## config.mk

```make
export PLATFORM = ihp-sg13g2
export DESIGN_NAME = mc_maindec_ext_flat
export DESIGN_NICKNAME = d
export VERILOG_FILES = /design/src/rtl/mc_maindec_ext_if.sv /design/src/rtl/mc_maindec_ext.sv /design/src/flat_wrapper.sv
export SDC_FILE = /design/constraint.sdc
export NUM_CORES = 1
export LEC_CHECK = 0
export ABC_AREA = 0
export BUFFER_PORTS_ARGS = -buffer_cell sg13g2_buf_2
export CAP_MARGIN = 20
export CELL_PAD_IN_SITES_DETAIL_PLACEMENT = 1
export CELL_PAD_IN_SITES_GLOBAL_PLACEMENT = 1
export CORE_MARGIN = 25
export CORE_UTILIZATION = 30
export CTS_CLUSTER_SIZE = 5
export DETAILED_ROUTE_END_ITERATION = 8
export PLACE_DENSITY = 0.73
export SLEW_MARGIN = 20
export SYNTH_ARGS = -nofsm -noshare
export SYNTH_HDL_FRONTEND = slang
export SYNTH_SLANG_ARGS = --single-unit
```

## constraint.sdc

```tcl
create_clock -name clk -period 1.1 [get_ports clk]
set_input_delay 0.22 -clock clk [delete_from_list [all_inputs] [get_ports clk]]
set_output_delay 0.22 -clock clk [all_outputs]
set_load 0.02 [all_outputs]
```

## src/rtl/mc_maindec_ext_if.sv

```systemverilog
// mc_maindec_ext_if: opcode/handshake inputs and datapath control outputs of the multicycle main decoder.
interface mc_maindec_ext_if;
    logic [5:0] op;
    logic       mem_ready;
    logic       pcwrite, memwrite, irwrite, regwrite;
    logic       alusrca, branch, branch_ne, iord, imm_zext;
    logic       mem_req, exception;
    logic [1:0] memtoreg, regdst, alusrcb, pcsrc;
    logic [2:0] aluop;
    logic [3:0] state;
    modport master (
        input  op, mem_ready,
        output pcwrite, memwrite, irwrite, regwrite, alusrca, branch, branch_ne, iord, imm_zext,
        output mem_req, exception, memtoreg, regdst, alusrcb, pcsrc, aluop, state
    );
    modport slave (
        output op, mem_ready,
        input  pcwrite, memwrite, irwrite, regwrite, alusrca, branch, branch_ne, iord, imm_zext,
        input  mem_req, exception, memtoreg, regdst, alusrcb, pcsrc, aluop, state
    );
endinterface

```

## src/rtl/mc_maindec_ext.sv

```systemverilog
// mc_maindec_ext: multicycle MIPS main control FSM with BNE/JAL/immediate ALU ops, memory wait and illegal-opcode trap.
module mc_maindec_ext #(
    parameter bit MEM_WAIT_EN = 1'b1,
    parameter bit IMM_EXT     = 1'b1,
    parameter bit EXC_EN      = 1'b1
) (
    input logic clk,
    input logic reset_n,
    mc_maindec_ext_if.master bus
);
    localparam logic [5:0] OP_LW = 6'b100011, OP_SW = 6'b101011, OP_RTYPE = 6'b000000;
    localparam logic [5:0] OP_BEQ = 6'b000100, OP_BNE = 6'b000101, OP_ADDI = 6'b001000;
    localparam logic [5:0] OP_ANDI = 6'b001100, OP_ORI = 6'b001101, OP_SLTI = 6'b001010;
    localparam logic [5:0] OP_J = 6'b000010, OP_JAL = 6'b000011;
    typedef enum logic [3:0] {
        FETCH = 4'd0, DECODE = 4'd1, MEMADR = 4'd2, MEMRD = 4'd3, MEMWB = 4'd4,
        MEMWR = 4'd5, RTYPEEX = 4'd6, RTYPEWB = 4'd7, BEQEX = 4'd8, IEX = 4'd9,
        IWB = 4'd10, JEX = 4'd11, BNEEX = 4'd12, JALEX = 4'd13, EXC = 4'd14
    } state_t;
    state_t st, nx;
    logic rdy, is_imm;
    assign rdy = MEM_WAIT_EN ? bus.mem_ready : 1'b1;
    assign is_imm = bus.op == OP_ADDI ||
                    (IMM_EXT && (bus.op == OP_ANDI || bus.op == OP_ORI || bus.op == OP_SLTI));
    always_comb begin
        nx = FETCH;
        case (st)
            FETCH:   nx = rdy ? DECODE : FETCH;
            DECODE:  nx = (bus.op == OP_LW || bus.op == OP_SW) ? MEMADR :
                          bus.op == OP_RTYPE ? RTYPEEX :
                          bus.op == OP_BEQ   ? BEQEX :
                          bus.op == OP_BNE   ? BNEEX :
                          is_imm             ? IEX :
                          bus.op == OP_J     ? JEX :
                          bus.op == OP_JAL   ? JALEX :
                          EXC_EN             ? EXC : FETCH;
            MEMADR:  nx = bus.op == OP_SW ? MEMWR : MEMRD;
            MEMRD:   nx = rdy ? MEMWB : MEMRD;
            MEMWR:   nx = rdy ? FETCH : MEMWR;
            RTYPEEX: nx = RTYPEWB;
            IEX:     nx = IWB;
            default: nx = FETCH;
        endcase
    end
    always_ff @(posedge clk or negedge reset_n) begin
        if (!reset_n) st <= FETCH;
        else st <= nx;
    end
    // Write strobes in memory states are gated by rdy so a stalled access writes only once.
    always_comb begin
        bus.pcwrite = 1'b0;
        bus.memwrite = 1'b0;
        bus.irwrite = 1'b0;
        bus.regwrite = 1'b0;
        bus.alusrca = 1'b0;
        bus.branch = 1'b0;
        bus.branch_ne = 1'b0;
        bus.iord = 1'b0;
        bus.imm_zext = 1'b0;
        bus.mem_req = 1'b0;
        bus.exception = 1'b0;
        bus.memtoreg = 2'b00;
        bus.regdst = 2'b00;
        bus.alusrcb = 2'b00;
        bus.pcsrc = 2'b00;
        bus.aluop = 3'b000;
        bus.state = st;
        case (st)
            FETCH: begin
                bus.mem_req = 1'b1;
                bus.alusrcb = 2'b01;
                bus.pcwrite = rdy;
                bus.irwrite = rdy;
            end
            DECODE: bus.alusrcb = 2'b11;
            MEMADR: begin
                bus.alusrca = 1'b1;
                bus.alusrcb = 2'b10;
            end
            MEMRD: begin
                bus.mem_req = 1'b1;
                bus.iord = 1'b1;
            end
            MEMWB: begin
                bus.regwrite = 1'b1;
                bus.memtoreg = 2'b01;
            end
            MEMWR: begin
                bus.mem_req = 1'b1;
                bus.iord = 1'b1;
                bus.memwrite = rdy;
            end
            RTYPEEX: begin
                bus.alusrca = 1'b1;
                bus.aluop = 3'b010;
            end
            RTYPEWB: begin
                bus.regwrite = 1'b1;
                bus.regdst = 2'b01;
            end
            BEQEX, BNEEX: begin
                bus.alusrca = 1'b1;
                bus.branch = st == BEQEX;
                bus.branch_ne = st == BNEEX;
                bus.pcsrc = 2'b01;
                bus.aluop = 3'b001;
            end
            IEX: begin
                bus.alusrca = 1'b1;
                bus.alusrcb = 2'b10;
                bus.aluop = bus.op == OP_ANDI ? 3'b011 : bus.op == OP_ORI ? 3'b100 :
                            bus.op == OP_SLTI ? 3'b101 : 3'b000;
                bus.imm_zext = bus.op == OP_ANDI || bus.op == OP_ORI;
            end
            IWB: bus.regwrite = 1'b1;
            JEX: begin
                bus.pcwrite = 1'b1;
                bus.pcsrc = 2'b10;
            end
            JALEX: begin
                bus.pcwrite = 1'b1;
                bus.pcsrc = 2'b10;
                bus.regwrite = 1'b1;
                bus.regdst = 2'b10;
                bus.memtoreg = 2'b10;
            end
            EXC: begin
                bus.pcwrite = 1'b1;
                bus.pcsrc = 2'b11;
                bus.exception = 1'b1;
            end
            default: ;
        endcase
    end
endmodule

```

## src/flat_wrapper.sv

```systemverilog
// flat-port wrapper written by rule: the top's interface ports become plain ports
module mc_maindec_ext_flat 
#(
    parameter bit MEM_WAIT_EN = 1'b1,
    parameter bit IMM_EXT     = 1'b1,
    parameter bit EXC_EN      = 1'b1
)
  (clk, reset_n, bus_op, bus_mem_ready, bus_pcwrite, bus_memwrite, bus_irwrite, bus_regwrite, bus_alusrca, bus_branch, bus_branch_ne, bus_iord, bus_imm_zext, bus_mem_req, bus_exception, bus_memtoreg, bus_regdst, bus_alusrcb, bus_pcsrc, bus_aluop, bus_state);
  mc_maindec_ext_if bus_i ();
  input logic clk;
  input logic reset_n;
  input wire logic [$bits(bus_i.op)-1:0] bus_op;
  input wire logic [$bits(bus_i.mem_ready)-1:0] bus_mem_ready;
  output wire logic [$bits(bus_i.pcwrite)-1:0] bus_pcwrite;
  output wire logic [$bits(bus_i.memwrite)-1:0] bus_memwrite;
  output wire logic [$bits(bus_i.irwrite)-1:0] bus_irwrite;
  output wire logic [$bits(bus_i.regwrite)-1:0] bus_regwrite;
  output wire logic [$bits(bus_i.alusrca)-1:0] bus_alusrca;
  output wire logic [$bits(bus_i.branch)-1:0] bus_branch;
  output wire logic [$bits(bus_i.branch_ne)-1:0] bus_branch_ne;
  output wire logic [$bits(bus_i.iord)-1:0] bus_iord;
  output wire logic [$bits(bus_i.imm_zext)-1:0] bus_imm_zext;
  output wire logic [$bits(bus_i.mem_req)-1:0] bus_mem_req;
  output wire logic [$bits(bus_i.exception)-1:0] bus_exception;
  output wire logic [$bits(bus_i.memtoreg)-1:0] bus_memtoreg;
  output wire logic [$bits(bus_i.regdst)-1:0] bus_regdst;
  output wire logic [$bits(bus_i.alusrcb)-1:0] bus_alusrcb;
  output wire logic [$bits(bus_i.pcsrc)-1:0] bus_pcsrc;
  output wire logic [$bits(bus_i.aluop)-1:0] bus_aluop;
  output wire logic [$bits(bus_i.state)-1:0] bus_state;
  assign bus_i.op = bus_op;
  assign bus_i.mem_ready = bus_mem_ready;
  assign bus_pcwrite = bus_i.pcwrite;
  assign bus_memwrite = bus_i.memwrite;
  assign bus_irwrite = bus_i.irwrite;
  assign bus_regwrite = bus_i.regwrite;
  assign bus_alusrca = bus_i.alusrca;
  assign bus_branch = bus_i.branch;
  assign bus_branch_ne = bus_i.branch_ne;
  assign bus_iord = bus_i.iord;
  assign bus_imm_zext = bus_i.imm_zext;
  assign bus_mem_req = bus_i.mem_req;
  assign bus_exception = bus_i.exception;
  assign bus_memtoreg = bus_i.memtoreg;
  assign bus_regdst = bus_i.regdst;
  assign bus_alusrcb = bus_i.alusrcb;
  assign bus_pcsrc = bus_i.pcsrc;
  assign bus_aluop = bus_i.aluop;
  assign bus_state = bus_i.state;
  mc_maindec_ext #(.MEM_WAIT_EN(MEM_WAIT_EN), .IMM_EXT(IMM_EXT), .EXC_EN(EXC_EN)) u_core (.clk(clk), .reset_n(reset_n), .bus(bus_i));
endmodule
```

==> results.txt, run 1 <==
outcome = finished, violations left
failing checks = negative setup slack
post-synthesis cell count = 111
worst-path fanout max = 6
starting density of the core = 0.313
Buf+Inv Stages, Crit Path = 5
pins over their fanout limit = 0
Sw Pwr = 1010 uW
Slowest Stage Delay on Critical Path = 0.18 ns
fin. max-slew vios = 0
Rows = 16
Yosys cell types = 25
DR DRC count = 0
die area = 12600 um^2
Clock Path Buffers = 2
Peak Freq = 740 MHz
DRT Pass-1 Iters = 4
Synth Cell Area = 1160 um^2
VDD IR max = 6.16 mV
Post-Syn Nets = 120
Seq cells post-synth = 4
power density cells = 1090 nW/um^2
I/O pin cnt = 35
delay-heaviest family, CP = buffers and inverters
Max Cap Viol = 0
via count of the first global-routing pass = 994
Inserted Diodes = 0
fin crit period = 1.35 ns
Via Count = 1077
die height = 112 um
Setup-failing EPs final = 11
Clock Latency Late Sink = 0.15 ns
tap cells = 0
area delta synth->final = 79.9%
clock network power share = 0.050
initial DRC count = 74
RSZ-0062 raised after global routing = yes
H-Tree Depth = 1
die width = 112 um
share of layout cells above drive strength 1 = 0.427
I/O Buffers = 34
Clock transition at path regs = 0.05 ns
CTS root buf = buf_2
YS warnings = 1
Fin. Hold Viols = 0
largest net degree at the start of global routing = 9
Setup crit end kind = output port
worst path required time = 0.88 ns
Max Clock Skew = 0.0147 ns
Slew headroom = 0.935
crit path DAT = 1.13 ns
first-pass GRT wire length = 6.51 mm
Setup crit start kind = register
worst hold path class = primary input to asynchronous set/reset pin
max reg flops = 4
Seq/Total Area, Yosys = 0.168
Tcrit/Tclk final = 1.23
Synth Area per Inst = 10.5 um^2
Seq pwr share = 0.159
TNS Setup = -1.36 ns
routability congestion estimate = 0.516
TritonCTS clock tree = built
crit-path cells = buf_1, buf_8, buf_8, nor2b_2, o21ai_1, o21ai_1, a21oi_1, inv_1, buf_2
TritonCTS Sinks = 4
Net count, final = 195
hpwl dp = 3.44 mm
placed cells = 163
Power Internal = 1260 uW
Core Area = 3720 um^2
Via density = 5.82
slowest CP cell = dfrbpq_2
WL/cell = 26.5 um
Combinational Power Share = 0.792
Post-Layout Cell Count = 185
Final WS setup = -0.251 ns
GR Overflow Total = 0
GR Util All Layers = 0.0458
switching share of total power = 0.445
final WL = 4.90 mm
TritonCTS Buffers = 3
Worst Tran Pin Value = 0.164 ns
initial antenna violation count = 0
Hold WS = 0.257 ns
LEAKAGE = 0.0963 uW
Routed Antenna Nets = 0
top_reg_cell synth = dfrbpq_1
critical path class = register to output port
-- final timing paths --
kind / startpoint / end / slack (ns) / cells past startpoint
worst max-delay path: u_core.bus.state[1] / bus_pcwrite / -0.25 / 9
worst min-delay path: reset_n / u_core.bus.state[2] / 0.26 / 1
worst max register to register: u_core.bus.state[0] / u_core.bus.state[2] / 0.16 / 6
worst min register to register: u_core.bus.state[0] / u_core.bus.state[3] / 0.49 / 4
max in group asynchronous: reset_n / u_core.bus.state[1] / 0.81 / 1
min in group clk: bus_op[5] / u_core.bus.state[0] / 0.37 / 5
-- area by class of cell --
class / count / area (um^2)
timing repair buffer: 78 / 913
fill: 302 / 1620
clock buffer: 4 / 34.5
sequential: 4 / 203
multi-input combinational: 91 / 882
inverter: 8 / 63.5
-- per-stage QoR --
step	worst slack [ns]	area [um^2]	utilization	power, uW
after floorplan	-0.141	1170	-	1090
after detailed placement	-0.0336	1550	0.417	1480
after global placement	0.0161	1550	0.417	1460
after CTS	-0.115	1700	0.457	1710
after global routing	-0.355	2100	0.564	2420
final	-0.251	2100	0.564	2270
-- layer usage --
layer | GRT usage | wire length (um)
Metal5 | 0 | 0
Metal3 | 0.0647 | 1860
Metal2 | 0.126 | 2740
Metal4 | 0 | 307
-- cell usage after synthesis, types with 2 or more instances --
cell | n | area (um^2)
nand3_1 | 2 | 18.1
nor2b_1 | 6 | 54.4
nand2_1 | 13 | 94.3
nor3_1 | 9 | 81.6
and2_1 | 3 | 27.2
or2_1 | 2 | 18.1
nor4_1 | 2 | 21.8
o21ai_1 | 16 | 145
dfrbpq_1 | 4 | 196
nor2_2 | 2 | 21.8
nor2_1 | 15 | 109
inv_1 | 8 | 43.5
nand2b_1 | 2 | 18.1
a22oi_1 | 2 | 21.7
nand4_1 | 3 | 32.7
buf_1 | 5 | 36.3
a21oi_1 | 9 | 81.6
-- power by group through the flow --
| stage | clock network (uW) | registers (uW) | logic [uW] |
|---|---|---|---|
| after floorplan | 0 | 369 | 720 |
| after global placement | 0 | 345 | 1110 |
| after detailed placement | 0 | 349 | 1140 |
| after CTS | 110 | 357 | 1250 |
| after global routing | 121 | 366 | 1940 |
| final | 113 | 361 | 1800 |
-- what timing repair did --
item | CTS | global route
gates cloned | 0 | 0
setup endpoints to repair | 18 | 20
setup buffers | 7 | 13
hold buffers | 0 | 0
gates resized for setup | 9 | 48
pin swaps | 7 | 11
-- cells in the final DEF, fill, tap and decap left out, drive strengths merged --
cell type   n
nor2       17
or2         3
and2        3
nand2b      3
nand3       2
and4        1
a21oi       9
inv         8
o21ai      16
buf        82
a21o        1
nor3        9
a22oi       2
nor4        2
nand4       3
nand2      13
dfrbpq      4
nor2b       6
nand3b      1
-- cells by family (layout without fill, tap and decap cells) --
logic type | count (synthesis) | in the layout | synth area share
buffers and inverters | 16 | 90 | 0.136
AOI/OAI and AO/OA | 28 | 28 | 0.224
DFF | 4 | 4 | 0.168
and+or+nand+nor | 63 | 63 | 0.472
No activity file was read; power rests on OpenSTA's default activity.
==> run 2: changes to the inputs <==
CTS_BUF_LIST = sg13g2_buf_16   (was not set)
==> run 2 against run 1 <==
- the run still ends with negative setup slack unresolved
- final cell count fell by 3.2%
- hold slack improved by 0.039 ns
- worst setup slack better by 0.11 ns
- total power rose by 0.71%
- first-iteration DRC count fell by 34%
- largest cell class is now multi-input gates
- sequential power fell by 1%
==> results.txt, run 2 (synthesis gave the netlist of run 1 again) <==
Setup-failing EPs final = 8
Core Area = 3720 um^2
initial DRC count = 49
LEAKAGE = 0.104 uW
Setup crit start kind = register
wire length on Metal4 = 160 um
Max Cap Viol = 0
RR Startpoint = u_core.bus.state[0]
Fin. Hold Viols = 0
Hold WS = 0.296 ns
Pwr Total = 2290 uW
crit path launch = u_core.bus.state[1]
Power Internal = 1370 uW
die height = 112 um
Setup crit end kind = output port
GR Overflow Total = 0
max reg flops = 4
Final WS setup = -0.143 ns
commonest cells after routing, fill and taps aside = buf_2, buf_1, o21ai_1
area delta synth->final = 67.6%
DR DRC count = 0
Clock Latency Late Sink = 0.12 ns
WL/cell = 23.7 um
starting density of the core = 0.313
switching share of total power = 0.400
Sw Pwr = 917 uW
Rows = 16
TNS Setup = -0.669 ns
GR Util All Layers = 0.0466
Post-Layout Cell Count = 179
power density cells = 1170 nW/um^2
Tcrit/Tclk final = 1.13
routability congestion estimate = 0.516
Combinational Power Share = 0.635
Via Count = 999
routed wl Metal3 = 1.68 mm
tap cells = 0
H-Tree Depth = 1
CTS root buf = buf_16
placed cells = 163
via count of the first global-routing pass = 989
fin crit period = 1.24 ns
I/O pin cnt = 35
worst-path fanout max = 6
Via density = 5.58
die width = 112 um
CTS Hold Bufs = 0
Max Clock Skew = 0.00200 ns
Fillers = 305
Clock Path Buffers = 2
TritonCTS clock tree = built
Slew headroom = 0.941
share of layout cells above drive strength 1 = 0.374
TritonCTS Buffers = 3
hpwl dp = 3.44 mm
fin. max-slew vios = 0
worst hold path class = primary input to asynchronous set/reset pin
Routed Antenna Nets = 0
critical path class = register to output port
first-pass GRT wire length = 6.53 mm
Net count, final = 189
pins over their fanout limit = 0
largest net degree at the start of global routing = 9
Metal2 Wirelength = 2.39 mm
crit path DAT = 1.02 ns
Inserted Diodes = 0
VDD IR max = 3.96 mV
clock network power share = 0.210
DRT Pass-1 Iters = 4
I/O Buffers = 34
initial antenna violation count = 0
Seq pwr share = 0.156
failing checks = negative setup slack
outcome = finished, violations left
RSZ-0062 raised after global routing = yes
TritonCTS Sinks = 4
Clock transition at path regs = 0.02 ns
final core occ = 0.525
final WL = 4.24 mm
commonest non-fill, non-tap cell in the layout = buf_2
worst path required time = 0.88 ns
Peak Freq = 805 MHz
die area = 12600 um^2
Worst Tran Pin Value = 0.149 ns
==> run 2: final timing paths <==
check,end,slack (ns),depth (start not counted)
worst max-delay path,bus_pcsrc[1],-0.14,7
worst min register to register,u_core.bus.state[3],0.44,4
worst max register to register,u_core.bus.state[2],0.12,7
min in group clk,u_core.bus.state[1],0.39,4
max in group asynchronous,u_core.bus.state[1],0.78,1
worst min-delay path,u_core.bus.state[2],0.30,1
==> run 2: timing repair <==
item | in CTS | in global routing
setup endpoints to repair | 17 | 19
resized for setup | 13 | 21
gates cloned | 0 | 0
pin swaps | 6 | 6
endpoints found under the hold margin | 0 | 0
setup buffers | 7 | 8
==> run 2: power by group through the flow <==
stage	sequential, uW	clock [uW]	combinational (uW)
after global routing	365	493	1600
after global placement	345	0	1110
after detailed placement	349	0	1140
after floorplan	369	0	720
final	356	480	1450
after CTS	360	485	1300
==> run 2: layout make-up <==
class,count,area (um^2),share of cell area
clock buffers,3,136,0.0697
clock inverters,1,5.44,0.00279
inverters,8,49.0,0.0251
multi-input cells,91,849,0.435
flip-flops and latches,4,203,0.104
repair buffers,72,709,0.363
==> run 2: worst max-delay path, cell delays in order (launching register included) <==
cell and delay [ns]:
dfrbpq_2 0.17, buf_2 0.12, nor2b_2 0.14, o21ai_1 0.10, o21ai_1 0.08, buf_1 0.12, and2_1 0.10, buf_8 0.08
==> run 2: metrics by stage <==
stage	setup WS, ns	instance area (um^2)
2_1_floorplan	-0.141	1170
3_3_place_gp	0.0161	1550
3_5_place_dp	-0.0336	1550
4_1_cts	-0.0755	1820
5_1_grt	-0.192	1950
6_report	-0.143	1950
==> run 2: metal layers <==
layer | GRT usage | vias up | share of wire
Metal3 | 0.0653 | 32 | 0.40
Metal2 | 0.128 | 452 | 0.57
Metal4 | 0.000763 | 0 | 0.038
Metal5 | 0 | - | 0
Metal1 | - | 515 | -
==> run 3: changes to the inputs <==
CELL_PAD_IN_SITES_DETAIL_PLACEMENT = not set   (was 1)
CELL_PAD_IN_SITES_GLOBAL_PLACEMENT = not set   (was 1)
CORE_AREA = 25 25 88 91   (was not set)
CORE_MARGIN = not set   (was 25)
CORE_UTILIZATION = not set   (was 30)
CTS_BUF_LIST = not set   (was sg13g2_buf_16)
DIE_AREA = 0 0 113 116   (was not set)
PLACE_DENSITY = 0.5   (was 0.73)
clock period = 1.4 ns   (was 1.1 ns; I/O delays follow)
==> run 3 against run 2 <==
- the run now ends clean
- total power shrank 50%
- via count is 15% lower
- clock power down 86%
- largest cell class unchanged
==> results.txt, run 3 (synthesis gave the netlist of run 1 again) <==
outcome = finished, final reports clean
Routed Antenna Nets = 0
routability congestion estimate = 0.528
Setup crit end kind = output port
RR Startpoint = u_core.bus.state[0]
Clock Latency Late Sink = 0.13 ns
die width = 113 um
Fin. Hold Viols = 0
Metal3 Use GR = 0.0594
final WL = 3.43 mm
Peak Freq = 779 MHz
DRT Pass-1 Iters = 4
DR DRC count = 0
worst hold path class = primary input to asynchronous set/reset pin
Clock transition at path regs = 0.03 ns
Setup-failing EPs final = 0
area delta synth->final = 28.0%
initial DRC count = 86
crit path DAT = 1.00 ns
die area = 13100 um^2
Via Count = 851
TritonCTS Sinks = 4
initial antenna violation count = 0
Setup crit start kind = register
critical path class = register to output port
Tcrit/Tclk final = 0.917
Metal2 GRT Util = 0.0893
tap cells = 0
worst path required time = 1.12 ns
VDD IR max = 2.53 mV
pins over their fanout limit = 0
commonest cells after routing, fill and taps aside = buf_2, o21ai_1, nor2_1
Max Cap Viol = 0
hpwl dp = 2.96 mm
I/O pin cnt = 35
max reg flops = 4
TNS Setup = 0 ns
crit path launch = u_core.bus.state[1]
fin crit period = 1.28 ns
Clock Path Buffers = 2
worst-path fanout max = 7
H-Tree Depth = 1
placed cell area = 1440 um^2
GRT busiest layer = Metal2
Max Clock Skew = 0.00200 ns
die height = 116 um
reg-to-reg endpoint = u_core.bus.state[0]
placed cells = 148
LEAKAGE = 0.161 uW
fin. max-slew vios = 0
Pwr Total = 1150 uW
starting density of the core = 0.290
Core Area = 4010 um^2
Post-Layout Cell Count = 153
GR Util All Layers = 0.0365
Rows = 17
Inserted Diodes = 0
WL/cell = 22.4 um
final core occ = 0.372
first-pass GRT wire length = 5.53 mm
Via density = 5.56
Worst Tran Pin Value = 0.206 ns
Final Cell Area = 1490 um^2
Metal4 usage = 0
Net count, final = 164
GR Overflow Total = 0
commonest non-fill, non-tap cell in the layout = buf_2
power density cells = 773 nW/um^2
I/O Buffers = 34
TritonCTS Buffers = 3
r2r worst-path depth = 6
share of layout cells above drive strength 1 = 0.301
CTS Hold Bufs = 0
RSZ-0062 raised after global routing = yes
CTS root buf = buf_2
TritonCTS clock tree = built
crit path capture = bus_pcwrite
Slew headroom = 0.918
largest net degree at the start of global routing = 9
r2r setup slk = 0.46 ns
via count of the first global-routing pass = 898
run 3: cell types whose count changed in the layout (fill, tap and decap cells not counted), moves of 4 or more:
| cell | before | now |
|---|---|---|
| nor2_2 | 6 | 2 |
| buf_8 | 7 | 0 |
| buf_2 | 36 | 40 |
| buf_1 | 28 | 10 |
| nor2_1 | 11 | 15 |
run 3: worst min-delay path by stage:
stage                                   start             endpoint  slack [ns]  depth (start not counted)
after detailed placement  u_core.bus.state[2]  u_core.bus.state[3]        0.43                          2
final                                 reset_n  u_core.bus.state[0]        0.35                          1
after floorplan                       reset_n  u_core.bus.state[0]        0.38                          0
after global routing                  reset_n  u_core.bus.state[0]        0.34                          1
after CTS                             reset_n  u_core.bus.state[0]        0.35                          1
after global placement    u_core.bus.state[0]  u_core.bus.state[3]        0.43                          3
run 3: area by class of cell:
type                    count  area, um^2
inverters                   8        43.5
multi-input cells          91         815
flip-flops and latches      4         198
fillers                   288        2520
repair buffers             47         408
clock buffers               3        27.2
run 3: what timing repair did:
action,CTS,global route
setup endpoints to repair,0,6
setup buffers,0,2
resized for setup,0,3
run 3: power by group:
| part | internal (uW) | switching (uW) | total, uW |
|---|---|---|---|
| registers | 233 | 50.6 | 284 |
| logic | 295 | 506 | 801 |
| clock network | 41.7 | 25.8 | 67.7 |
run 3: through the flow:
stage          setup slack [ns]  hold WS [ns]
4_1_cts                 0.00674         0.349
2_1_floorplan            0.0280         0.377
3_5_place_dp              0.115         0.429
6_report                  0.117         0.349
3_3_place_gp              0.141         0.435
5_1_grt                 -0.0182         0.345
run 3: routing by layer:
metal,vias to the layer above,routed length [um]
Metal1,464,-
Metal2,380,1730
Metal3,7,1670
Metal4,0,23
Metal5,-,0
run 3: worst max-delay path, stage by stage, from the launching register on:
cell      delay, ns
dfrbpq_2       0.21
buf_1          0.12
nor2_1         0.15
and4_1         0.22
a21oi_1        0.04
inv_1          0.04
buf_2          0.10
